### src/rtl/start_sw_capture_if.sv
// Board-side bundle for the start/switch capture block: raw pins and busy in,
// press strobes and the latched switch word out.
`timescale 1ns/1ps
interface start_sw_capture_if #(
    parameter int SW_W = 7
);
    logic            start;
    logic [SW_W-1:0] sw;
    logic            busy;
    logic            go;
    logic            rej;
    logic [SW_W-1:0] sw_q;
    logic [2:0]      ones;
    logic [7:0]      press_cnt;
    logic            sw_chg;

    modport master (
        output start, sw, busy,
        input  go, rej, sw_q, ones, press_cnt, sw_chg
    );

    modport slave (
        input  start, sw, busy,
        output go, rej, sw_q, ones, press_cnt, sw_chg
    );
endinterface

### src/rtl/start_sw_capture.sv
// Synchronizes and debounces the start key, emits go/rej once per qualified
// press, and latches the switch word with its population count on go.
`timescale 1ns/1ps
module start_sw_capture #(
    parameter int SW_W      = 7,
    parameter int DB_CYCLES = 8,
    parameter int CNT_W     = 4
) (
    input  logic                  clk,
    input  logic                  rst,
    start_sw_capture_if.slave     bus
);
    typedef enum logic [1:0] {
        IDLE = 2'd0,
        ARM  = 2'd1,
        HELD = 2'd2,
        REL  = 2'd3
    } state_t;

    localparam logic [CNT_W-1:0] CNT_LAST = CNT_W'(DB_CYCLES - 1);
    localparam logic [CNT_W-1:0] CNT_ONE  = CNT_W'(1);
    localparam logic [CNT_W-1:0] CNT_ZERO = CNT_W'(0);

    function automatic logic [2:0] popcnt(input logic [SW_W-1:0] v);
        logic [2:0] n;
        n = 3'd0;
        for (int i = 0; i < SW_W; i++) begin
            n = n + {2'b00, v[i]};
        end
        return n;
    endfunction

    logic [1:0]      start_sync_q, start_sync_d;
    logic [SW_W-1:0] sw_sync1_q, sw_sync1_d;
    logic [SW_W-1:0] sw_sync2_q, sw_sync2_d;
    state_t          state_q, state_d;
    logic [CNT_W-1:0] cnt_q, cnt_d;
    logic            go_q, go_d;
    logic            rej_q, rej_d;
    logic [SW_W-1:0] sw_lat_q, sw_lat_d;
    logic [2:0]      ones_q, ones_d;
    logic [7:0]      press_cnt_q, press_cnt_d;
    logic            sw_chg_q, sw_chg_d;

    logic            start_s;
    logic [SW_W-1:0] sw_s;
    logic            qual_s;

    assign start_s = start_sync_q[1];
    assign sw_s    = sw_sync2_q;

    // Next-state, debounce counter and capture logic
    always_comb begin
        start_sync_d = {start_sync_q[0], bus.start};
        sw_sync1_d   = bus.sw;
        sw_sync2_d   = sw_sync1_q;
        state_d      = state_q;
        cnt_d        = cnt_q;
        qual_s       = 1'b0;

        case (state_q)
            IDLE: begin
                if (start_s) begin
                    state_d = ARM;
                    cnt_d   = CNT_ONE;
                end else begin
                    cnt_d   = CNT_ZERO;
                end
            end
            ARM: begin
                if (!start_s) begin
                    state_d = IDLE;
                    cnt_d   = CNT_ZERO;
                end else if (cnt_q == CNT_LAST) begin
                    state_d = HELD;
                    cnt_d   = CNT_ZERO;
                    qual_s  = 1'b1;
                end else begin
                    cnt_d   = cnt_q + CNT_ONE;
                end
            end
            HELD: begin
                if (!start_s) begin
                    state_d = REL;
                    cnt_d   = CNT_ONE;
                end else begin
                    cnt_d   = CNT_ZERO;
                end
            end
            REL: begin
                // A high sample here is release bounce, not a new press
                if (start_s) begin
                    state_d = HELD;
                    cnt_d   = CNT_ZERO;
                end else if (cnt_q == CNT_LAST) begin
                    state_d = IDLE;
                    cnt_d   = CNT_ZERO;
                end else begin
                    cnt_d   = cnt_q + CNT_ONE;
                end
            end
            default: begin
                state_d = IDLE;
                cnt_d   = CNT_ZERO;
            end
        endcase

        go_d  = qual_s & ~bus.busy;
        rej_d = qual_s &  bus.busy;

        if (go_d) begin
            sw_lat_d    = sw_s;
            ones_d      = popcnt(sw_s);
            press_cnt_d = press_cnt_q + 8'd1;
        end else begin
            sw_lat_d    = sw_lat_q;
            ones_d      = ones_q;
            press_cnt_d = press_cnt_q;
        end

        sw_chg_d = (sw_s != sw_lat_q);
    end

    // State and output registers
    always_ff @(posedge clk or negedge rst) begin
        if (!rst) begin
            start_sync_q <= 2'b00;
            sw_sync1_q   <= '0;
            sw_sync2_q   <= '0;
            state_q      <= IDLE;
            cnt_q        <= CNT_ZERO;
            go_q         <= 1'b0;
            rej_q        <= 1'b0;
            sw_lat_q     <= '0;
            ones_q       <= 3'd0;
            press_cnt_q  <= 8'd0;
            sw_chg_q     <= 1'b0;
        end else begin
            start_sync_q <= start_sync_d;
            sw_sync1_q   <= sw_sync1_d;
            sw_sync2_q   <= sw_sync2_d;
            state_q      <= state_d;
            cnt_q        <= cnt_d;
            go_q         <= go_d;
            rej_q        <= rej_d;
            sw_lat_q     <= sw_lat_d;
            ones_q       <= ones_d;
            press_cnt_q  <= press_cnt_d;
            sw_chg_q     <= sw_chg_d;
        end
    end

    assign bus.go        = go_q;
    assign bus.rej       = rej_q;
    assign bus.sw_q      = sw_lat_q;
    assign bus.ones      = ones_q;
    assign bus.press_cnt = press_cnt_q;
    assign bus.sw_chg    = sw_chg_q;
endmodule

### src/flat_wrapper.sv
// flat-port wrapper written by rule: the top's interface ports become plain ports
module start_sw_capture_flat 
#(
    parameter int SW_W      = 7,
    parameter int DB_CYCLES = 8,
    parameter int CNT_W     = 4
)
  (clk, rst, bus_start, bus_sw, bus_busy, bus_go, bus_rej, bus_sw_q, bus_ones, bus_press_cnt, bus_sw_chg);
  start_sw_capture_if #(.SW_W(SW_W)) bus_i ();
  input  logic clk;
  input  logic rst;
  input wire logic [$bits(bus_i.start)-1:0] bus_start;
  input wire logic [$bits(bus_i.sw)-1:0] bus_sw;
  input wire logic [$bits(bus_i.busy)-1:0] bus_busy;
  output wire logic [$bits(bus_i.go)-1:0] bus_go;
  output wire logic [$bits(bus_i.rej)-1:0] bus_rej;
  output wire logic [$bits(bus_i.sw_q)-1:0] bus_sw_q;
  output wire logic [$bits(bus_i.ones)-1:0] bus_ones;
  output wire logic [$bits(bus_i.press_cnt)-1:0] bus_press_cnt;
  output wire logic [$bits(bus_i.sw_chg)-1:0] bus_sw_chg;
  assign bus_i.start = bus_start;
  assign bus_i.sw = bus_sw;
  assign bus_i.busy = bus_busy;
  assign bus_go = bus_i.go;
  assign bus_rej = bus_i.rej;
  assign bus_sw_q = bus_i.sw_q;
  assign bus_ones = bus_i.ones;
  assign bus_press_cnt = bus_i.press_cnt;
  assign bus_sw_chg = bus_i.sw_chg;
  start_sw_capture #(.SW_W(SW_W), .DB_CYCLES(DB_CYCLES), .CNT_W(CNT_W)) u_core (.clk(clk), .rst(rst), .bus(bus_i));
endmodule
### config.mk
export PLATFORM = ihp-sg13g2
export DESIGN_NAME = start_sw_capture_flat
export DESIGN_NICKNAME = d
export VERILOG_FILES = /design/src/rtl/start_sw_capture_if.sv /design/src/rtl/start_sw_capture.sv /design/src/flat_wrapper.sv
export SDC_FILE = /design/constraint.sdc
export NUM_CORES = 1
export LEC_CHECK = 0
export BUFFER_PORTS_ARGS = -buffer_cell sg13g2_buf_2
export CAP_MARGIN = 20
export CORE_MARGIN = 20
export CORE_UTILIZATION = 54
export DETAILED_ROUTE_END_ITERATION = 16
export MAX_ROUTING_LAYER = Metal4
export PLACE_DENSITY = 0.78
export SYNTH_ARGS = -nofsm -noshare
export SYNTH_HDL_FRONTEND = slang
export SYNTH_SLANG_ARGS = --single-unit
### constraint.sdc
create_clock -name clk -period 1.52 [get_ports clk]
set_clock_uncertainty 0.15 [all_clocks]
set_input_delay 0.304 -clock clk [delete_from_list [all_inputs] [get_ports clk]]
set_output_delay 0.304 -clock clk [all_outputs]
set_load 0.1 [all_outputs]
==> summary.txt, run 1 <==
Dpl cells -> 203
Worst Setup End Kind -> flop
Post-Syn Area -> 3350 sq um
Final net count -> 230
Clock edge transition at the registers on the reported setup and hold paths -> 0.05 ns
Worst Tran Pin Value -> 0.227 ns
Crit-path leading delay family -> simple AND/OR/NAND/NOR gates
Syn Area/Cell -> 20.4 sq um
Rows -> 20
Total setup buffers inserted after CTS -> 0
Area post-placement -> 3680 sq um
Final Critical Period -> 1.43 ns
Largest buffer count on any clock path -> 2
H-Tree Depth -> 3
Initial antenna violation count -> 0
RSZ-0062 raised after global routing -> no
Pwr per Cell Area -> 554 nW/um^2
Seq/Total Area, Yosys -> 62.9%
Post-synthesis mux area share -> 1.63%
Share of layout cells above drive strength 1 -> 21.6%
Final setup viols -> 0
# diodes -> 0
Largest net degree at the start of global routing -> 9
Xor/xnor share of the synthesized area -> 10.4%
Period utilization -> 94.3%
Status -> completed
Net Count, Synth -> 175
Type of the worst min-delay path -> input port to flop
Vias in the first global route -> 1335
Clock Sinks -> 43
Crit-path max FO -> 6
Die W -> 119 um
Worst vdd ir -> 5.66 mV
Post-route insts no fill -> 222
Io pins -> 32
Slowest-stage cell, CP -> or4_1
Post-synthesis cell count -> 164
Initial Utilization -> 56.6%
PortBufs -> 31
Max cap viols -> 0
CTS tree -> done
R2R Path Start -> u_core.state_q[1]
Max Freq -> 0.698 GHz
Critical-path cell list -> nand2b_1 -> or4_1 -> inv_8 -> and4_1 -> and3_2 -> nand3_1 -> xnor2_1
DRT Wirelength -> 5.04 mm
Design Area, Final -> 3930 sq um
TritonCTS Buffers -> 9
Global Route Usage Sum -> 7.21%
Largest stage delay, worst path -> 0.29 ns
Leak Pwr -> 0.149 uW
HP Start -> bus_sw[5]
Via count -> 1295
Layout area overhead -> 17.3%
DIE AREA -> 14100 sq um
Clock Latency Late Sink -> 0.22 ns
Core Footprint -> 5910 sq um
Crit path buf inv count -> 1
Yosys warns -> 1
Final hold violations -> 0
Die height -> 119 um
Hold EP -> u_core.sw_sync1_q[5]
Main combinational cell family by area after synthesis -> simple AND/OR/NAND/NOR gates
Crit path DAT -> 1.39 ns
CP Class -> flop to flop
Total gr overflow -> 0
Reg2Reg Depth -> 7
Drt drc -> 0
Final ANT Viol Nets -> 0
DR vias/cell -> 5.83
Overall power -> 2170 uW
Final HPWL DP -> 3.82 mm
Required @ worst endpoint -> 1.48 ns
Synthesized flop and latch total -> 43
Netlist cell types -> 28
Final GP Congestion -> 0.630
Detailed Routing Iterations Pass 1 -> 4
First-pass GRT wire length -> 8.10 mm
Complex-gate fraction of the synthesized area -> 7.31%
1st-iter DRT viols -> 84
Area fraction in and, or, nand and nor cells after synthesis -> 13.9%
Avg WL per Cell -> 22.7 um
Slew Limit Headroom -> 90.9%
R2R Path End -> u_core.bus.press_cnt[7]
Max-fanout violation count -> 0
Startpoint Class -> flop
Hold Path Depth -> 1
Fin. max-slew vios -> 0
Sum of negative setup slack -> 0 ns
CTS Root Cell -> buf_4
Worst reg2reg setup slack -> 0.09 ns
Taps Inserted -> 0
[cells in the mapped netlist]
cell / count / area share (%)
nand3_1: 6 / 1.6
o21ai_1: 12 / 3.3
dfrbpq_1: 43 / 63
and3_2: 1 / 0.38
nor2_1: 9 / 2.0
and4_1: 1 / 0.43
buf_2: 1 / 0.27
nand4_1: 3 / 0.98
a21oi_1: 7 / 1.9
buf_1: 5 / 1.1
a221oi_1: 1 / 0.43
nand2_2: 1 / 0.33
nand2_1: 16 / 3.5
a21o_1: 2 / 0.76
buf_4: 1 / 0.43
nor4_1: 3 / 0.98
xor2_1: 7 / 3.0
nor3_1: 4 / 1.1
nor2b_1: 2 / 0.54
or4_1: 2 / 0.87
inv_1: 9 / 1.5
nand3b_1: 1 / 0.38
or3_1: 1 / 0.38
inv_8: 1 / 0.54
a22oi_1: 3 / 0.97
mux2_1: 3 / 1.6
nand2b_1: 2 / 0.54
xnor2_1: 17 / 7.4
[sequential cells by signal (all words and copies together), names as in the netlist]
register / count
u_core.bus.ones: 3
u_core.bus.sw_q: 7
u_core.sw_sync1_q: 7
u_core.sw_s: 7
u_core.bus.press_cnt: 8
u_core.bus.rej: 1
u_core.state_q: 2
u_core.bus.go: 1
u_core.cnt_q: 4
u_core.start_sync_q: 2
u_core.bus.sw_chg: 1
[metrics by stage]
stage	utilization (%)	setup WS, ns	hold slack, ns
after floorplan	-	0.0413	0.0336
after global placement	62.3	0.0393	0.0338
after detailed placement	62.3	0.0178	0.0342
after CTS	64.9	0.0739	0.00864
after global routing	66.4	0.0102	-0.000553
final	66.4	0.0867	0.0226
[final cells by class]
| class | count | area, sq um |
|---|---|---|
| Clock inverter | 5 | 27.2 |
| Sequential cell | 43 | 2110 |
| Multi-Input combinational cell | 104 | 1110 |
| Clock buffer | 9 | 131 |
| Fill cell | 273 | 1990 |
| Inverter | 10 | 67.1 |
| Timing Repair Buffer | 51 | 481 |
[power breakdown]
part / total, uW / switching [uW] / internal, uW
Sequential: 1550 / 20.3 / 1530
Clock: 468 / 240 / 227
Combinational: 153 / 97.8 / 55.4
[how the worst max path moves through the flow]
stage,end,depth (start not counted),startpoint
2_1_floorplan,u_core.bus.press_cnt[7],7,bus_busy
3_3_place_gp,u_core.bus.press_cnt[7],7,bus_busy
3_5_place_dp,u_core.bus.sw_q[2],6,bus_busy
4_1_cts,u_core.bus.sw_q[2],6,u_core.state_q[1]
5_1_grt,u_core.bus.sw_q[2],6,u_core.state_q[1]
6_report,u_core.bus.press_cnt[7],7,u_core.state_q[1]
[placed cells by master, fill, tap and decap left out, drive strengths merged]
| cell type | count |
|---|---|
| buf | 55 |
| dfrbpq | 43 |
| xnor2 | 17 |
| nand2 | 17 |
| inv | 15 |
| o21ai | 12 |
| nor2 | 9 |
| xor2 | 7 |
| a21oi | 7 |
| nand3 | 6 |
| dlygate4sd3 | 5 |
| nor3 | 4 |
| nor4 | 3 |
| nand4 | 3 |
| mux2 | 3 |
| a22oi | 3 |
| nand2b | 2 |
| nor2b | 2 |
| or4 | 2 |
| a21o | 2 |
| nand3b | 1 |
| and4 | 1 |
| and3 | 1 |
| or3 | 1 |
| a221oi | 1 |
[routing by layer]
metal   routed length, um  GRT usage, %  up-vias
Metal5                  0             -        -
Metal1                  -             -      698
Metal3               2130          7.75       41
Metal2               2670          13.3      556
Metal4                241         0.409        0
[cell families (layout without fill, tap and decap cells)]
family	count (synthesis)	in the layout
compound gates	25	25
xor+xnor	24	24
buf+inv	17	75
flops	43	43
mux	3	3
simple gates	52	52
[repair_timing]
item | in CTS | in global routing
endpoints found under the setup margin | 0 | 3
endpoints found under the hold margin | 0 | 5
hold buffers | 0 | 5
gates resized for setup | 0 | 2
Power figures use the tool's default switching activity.
==> run 2, diff against run 1 <==
REMOVE_ABC_BUFFERS = 1   (was unset)
==> run 2 against run 1 <==
Net effect: cell count up 5.4%; via count up 5.9%; worst hold slack better by 0.019 ns; global-route usage up 0.82 points; critical path depth up 1; largest power group unchanged.
==> summary.txt, run 2 (synthesis gave the netlist of run 1 again) <==
Status -> completed
Total gr overflow -> 0
Worst Tran Pin Value -> 0.241 ns
DRT Wirelength -> 5.52 mm
Final GP Congestion -> 0.621
Global Route Usage Sum -> 8.03%
DR vias/cell -> 5.86
Final Critical Period -> 1.46 ns
Pre-CTS WS -> 0.0102 ns
Critical-path cell list -> nand2b_1 -> or4_1 -> inv_8 -> and4_1 -> and3_2 -> buf_1 -> nand2_1 -> xnor2_1
HP Start -> u_core.sw_sync1_q[2]
Crit-path max FO -> 6
Max-fanout violation count -> 0
Fin. max-slew vios -> 0
Most common cell after layout, fill and taps aside -> dfrbpq_1
Layout area overhead -> 20.9%
# diodes -> 0
Post-route insts no fill -> 234
Final ANT Viol Nets -> 0
Taps Inserted -> 0
Reg2Reg Depth -> 8
H-Tree Depth -> 3
CP Class -> flop to flop
Worst Setup End Kind -> flop
Net Sw Power -> 367 uW
Final hold violations -> 0
Drt drc -> 0
Sw Ratio -> 16.8%
Largest stage delay, worst path -> 0.30 ns
Largest net degree at the start of global routing -> 9
Dpl cells -> 207
Max cap viols -> 0
Leak Pwr -> 0.145 uW
DIE AREA -> 14100 sq um
Hold EP -> u_core.sw_s[2]
Die W -> 119 um
Setup ws final -> 0.0590 ns
Most frequent cells in the layout -> dfrbpq_1 (39), buf_2 (32), buf_1 (22), xnor2_1 (17), nand2_1 (16)
Max reg flops -> 8
Clock Latency Late Sink -> 0.23 ns
R2R Path Start -> u_core.state_q[1]
Required @ worst endpoint -> 1.48 ns
Clock network fraction of total power -> 21.5%
Crit path DAT -> 1.42 ns
R2R Path End -> u_core.bus.press_cnt[6]
Worst vdd ir -> 3.81 mV
Die height -> 119 um
Pwr per Cell Area -> 541 nW/um^2
Largest buffer count on any clock path -> 2
Util after Layout -> 68.4%
Detailed Routing Iterations Pass 1 -> 4
CTS Root Cell -> buf_4
Reg power frac -> 71.0%
Core Footprint -> 5910 sq um
Startpoint Class -> flop
Via count -> 1372
Clock edge transition at the registers on the reported setup and hold paths -> 0.05 ns
Slew Limit Headroom -> 90.4%
Type of the worst min-delay path -> flop to flop
Avg WL per Cell -> 23.6 um
Max Freq -> 0.684 GHz
Clock Sinks -> 43
Rows -> 20
TritonCTS Buffers -> 9
Final setup viols -> 0
Initial Utilization -> 56.6%
Period utilization -> 96.1%
Slowest-stage cell, CP -> or4_1
Initial antenna violation count -> 0
Internal power -> 1820 uW
Overall power -> 2190 uW
CTS tree -> done
Io pins -> 32
Hold Path Depth -> 0
Final net count -> 242
Share of layout cells above drive strength 1 -> 20.9%
Combinational fraction of design power -> 7.5%
PortBufs -> 31
1st-iter DRT viols -> 110
Vias in the first global route -> 1368
First-pass GRT wire length -> 8.81 mm
Final HPWL DP -> 4.11 mm
Worst reg2reg setup slack -> 0.06 ns
run 2: area by class of cell:
cell class	count	area [sq um]
Sequential cell	43	2110
Fill cell	268	1870
Multi-Input combinational cell	104	1110
Timing Repair Buffer	63	595
Clock buffer	9	131
Inverter	10	67.1
Clock inverter	5	27.2
run 2: power groups by stage:
stage	sequential (uW)	clock (uW)	combinational (uW)
after floorplan	1600	0	57.1
after global placement	1570	0	140
after detailed placement	1570	0	147
after CTS	1550	488	148
after global routing	1560	531	177
final	1560	472	164
run 2: repair_timing:
action                                 CTS  global route
setup endpoints to repair                0             3
setup buffers                            0             5
gates resized for setup                  0             5
hold buffers                             0             8
endpoints found under the hold margin    0             8
run 2: worst max-delay path: cells and delay by family (launching register included):
family | cells | cell delay, ns
XOR/XNOR | 1 | 0.09
buffers and inverters | 2 | 0.13
flip-flops | 1 | 0.19
AND/OR/NAND/NOR | 5 | 0.79
run 2: worst max-delay path by stage:
stage                       from                      end  slack [ns]  depth (start not counted)
3_5_place_dp            bus_busy  u_core.bus.press_cnt[7]        0.01                          7
6_report       u_core.state_q[1]  u_core.bus.press_cnt[6]        0.06                          8
2_1_floorplan           bus_busy  u_core.bus.press_cnt[7]       -0.10                          6
5_1_grt        u_core.state_q[1]  u_core.bus.press_cnt[7]      -0.004                          7
3_3_place_gp            bus_busy  u_core.bus.press_cnt[7]        0.04                          7
4_1_cts          u_core.cnt_q[1]  u_core.bus.press_cnt[7]        0.04                          7
run 2: metal layers:
layer | track usage, % | wire length [um]
Metal4 | 0.988 | 412
Metal3 | 7.57 | 2010
Metal5 | - | 0
Metal2 | 15.7 | 3100
run 2: per-stage QoR:
| stage | hold WS (ns) | TNS (ns) | area, sq um |
|---|---|---|---|
| 2_1_floorplan | 0.0336 | -0.171 | 3290 |
| 3_3_place_gp | 0.0337 | 0 | 3710 |
| 3_5_place_dp | 0.0342 | 0 | 3710 |
| 4_1_cts | 0.00358 | 0 | 3870 |
| 5_1_grt | 0.0481 | -0.00446 | 4050 |
| 6_report | 0.0414 | 0 | 4050 |
==> run 3, diff against run 2 <==
SETUP_SLACK_MARGIN = 0.1   (was unset)
==> run 3 against run 2 <==
Net effect: the run now ends with negative setup slack unresolved; die area stayed put; cell count increased by 9.8%; worst setup slack got worse by 0.066 ns; maximum frequency down 4.3%; routed wire length rose by 11%; global-route usage increased by 0.33 points; worst hold slack better by 0.00051 ns.
==> summary.txt, run 3 (synthesis gave the netlist of run 1 again) <==
Clock Sinks -> 43
Most common cell after layout, fill and taps aside -> buf_1
Failing checks -> negative setup slack
Vias in the first global route -> 1427
Final GP Congestion -> 0.621
Rows -> 20
Layout area overhead -> 28.2%
Setup ws final -> -0.00691 ns
Slowest-stage cell, CP -> dfrbpq_2
Metal3 WL post-DR -> 2.13 mm
Final Critical Period -> 1.53 ns
Multi-input logic area -> 1130 sq um
Crit path capture -> u_core.bus.rej
Die W -> 119 um
First-pass GRT wire length -> 9.19 mm
Critical-path cell list -> nand3b_1 -> buf_1 -> buf_1 -> buf_1 -> buf_1 -> buf_1 -> buf_1 -> buf_1 -> buf_1 -> buf_1 -> buf_1 -> buf_1 -> buf_1 -> buf_1 -> nor4_2
Startpoint Class -> flop
TritonCTS Buffers -> 9
Max reg flops -> 8
Crit path DAT -> 1.47 ns
# diodes -> 0
Pwr per Cell Area -> 515 nW/um^2
DRT Wirelength -> 6.10 mm
Core Footprint -> 5910 sq um
Clock Latency Late Sink -> 0.23 ns
Fin. max-slew vios -> 0
Critical Path Start -> u_core.state_q[0]
RSZ-0062 raised after global routing -> yes
Worst reg2reg setup slack -> -0.007 ns
Required @ worst endpoint -> 1.46 ns
Most frequent cells in the layout -> buf_1 (38), buf_2 (36), dfrbpq_1 (33), xnor2_1 (17), nand2_1 (15)
Drt drc -> 0
Largest stage delay, worst path -> 0.20 ns
Worst vdd ir -> 7.23 mV
Detailed Routing Iterations Pass 1 -> 4
Leak Pwr -> 0.135 uW
Period utilization -> 100%
CTS Root Cell -> buf_4
Register area -> 2120 sq um
Final ANT Viol Nets -> 0
Via count -> 1474
Type of the worst min-delay path -> flop to flop
Max Freq -> 0.655 GHz
Die height -> 119 um
1st-iter DRT viols -> 87
Crit-path max FO -> 3
Wl on Metal2 -> 3.46 mm
Share of layout cells above drive strength 1 -> 25.7%
Final hold violations -> 0
Final net count -> 265
Final HPWL DP -> 4.11 mm
Initial antenna violation count -> 0
WL Metal4 -> 504 um
Max cap viols -> 0
R2R Path End -> u_core.bus.rej
Avg WL per Cell -> 23.7 um
Taps Inserted -> 0
Largest buffer count on any clock path -> 2
Io pins -> 32
Largest net degree at the start of global routing -> 9
Global Route Usage Sum -> 8.35%
Critical path's most frequent cell -> buf_1
R2R Path Start -> u_core.state_q[0]
Reg2Reg Depth -> 15
Max-fanout violation count -> 0
Slew Limit Headroom -> 90.3%
H-Tree Depth -> 3
Worst Tran Pin Value -> 0.244 ns
PortBufs -> 31
Status -> finished, violations left
Worst Setup End Kind -> flop
Clock edge transition at the registers on the reported setup and hold paths -> 0.05 ns
Overall power -> 2210 uW
Initial Utilization -> 56.6%
CP Class -> flop to flop
Fill count -> 248
Total gr overflow -> 0
Pre-CTS WS -> 0.0102 ns
Final setup viols -> 1
DIE AREA -> 14100 sq um
DR vias/cell -> 5.74
CTS tree -> done
-- run 3: worst min-delay path by stage --
stage	start	cells past startpoint	to
after global routing	u_core.sw_sync1_q[4]	0	u_core.sw_s[4]
after detailed placement	u_core.sw_sync1_q[0]	0	u_core.sw_s[0]
after global placement	u_core.sw_sync1_q[0]	0	u_core.sw_s[0]
after CTS	bus_start	1	u_core.start_sync_q[0]
final	u_core.sw_sync1_q[2]	0	u_core.sw_s[2]
after floorplan	u_core.start_sync_q[0]	0	u_core.start_sync_q[1]
-- run 3: timing repair --
action | 4_1_cts | 5_1_grt
gates resized for setup | 3 | 19
setup endpoints to repair | 3 | 6
setup buffers | 18 | 10
hold buffers | 0 | 8
hold endpoints to repair | 0 | 8
pin swaps | 4 | 7
-- run 3: cell type report --
cell class | instances | share of cell area [%]
flip-flops and latches | 43 | 49.5
multi-input cells | 104 | 26.4
repair buffers | 86 | 18.9
clock buffers | 9 | 3.04
inverters | 10 | 1.61
clock inverters | 5 | 0.634
-- run 3: metal layers --
layer	GRT usage (%)	vias to the layer above	part of all wire, %
Metal2	16.5	630	57
Metal1	-	774	-
Metal3	7.75	70	35
Metal4	0.988	0	8.3
Metal5	-	-	0
-- run 3: power by group --
part / switching [uW] / total (uW) / internal [uW]
logic: 107 / 178 / 70.8
clock network: 249 / 476 / 227
registers: 21.1 / 1560 / 1540
total: 377 / 2210 / 1840
-- run 3: critical path: cells and delay by family, from the launching register on --
family,cells,cell delay [ns]
buffers and inverters,13,0.87
flip-flops,1,0.20
AND/OR/NAND/NOR,2,0.18
-- run 3: metrics by stage --
stage	std cells	instance area (sq um)	util (%)	TNS [ns]	hold WS (ns)
floorplan	157	3290	-	-0.171	0.0336
global placement	207	3710	62.8	0	0.0337
detailed placement	207	3710	62.8	0	0.0342
CTS	239	4010	67.8	0	0.00357
global route	257	4290	72.6	-0.0889	0.0481
finish	257	4290	72.6	-0.00691	0.0419
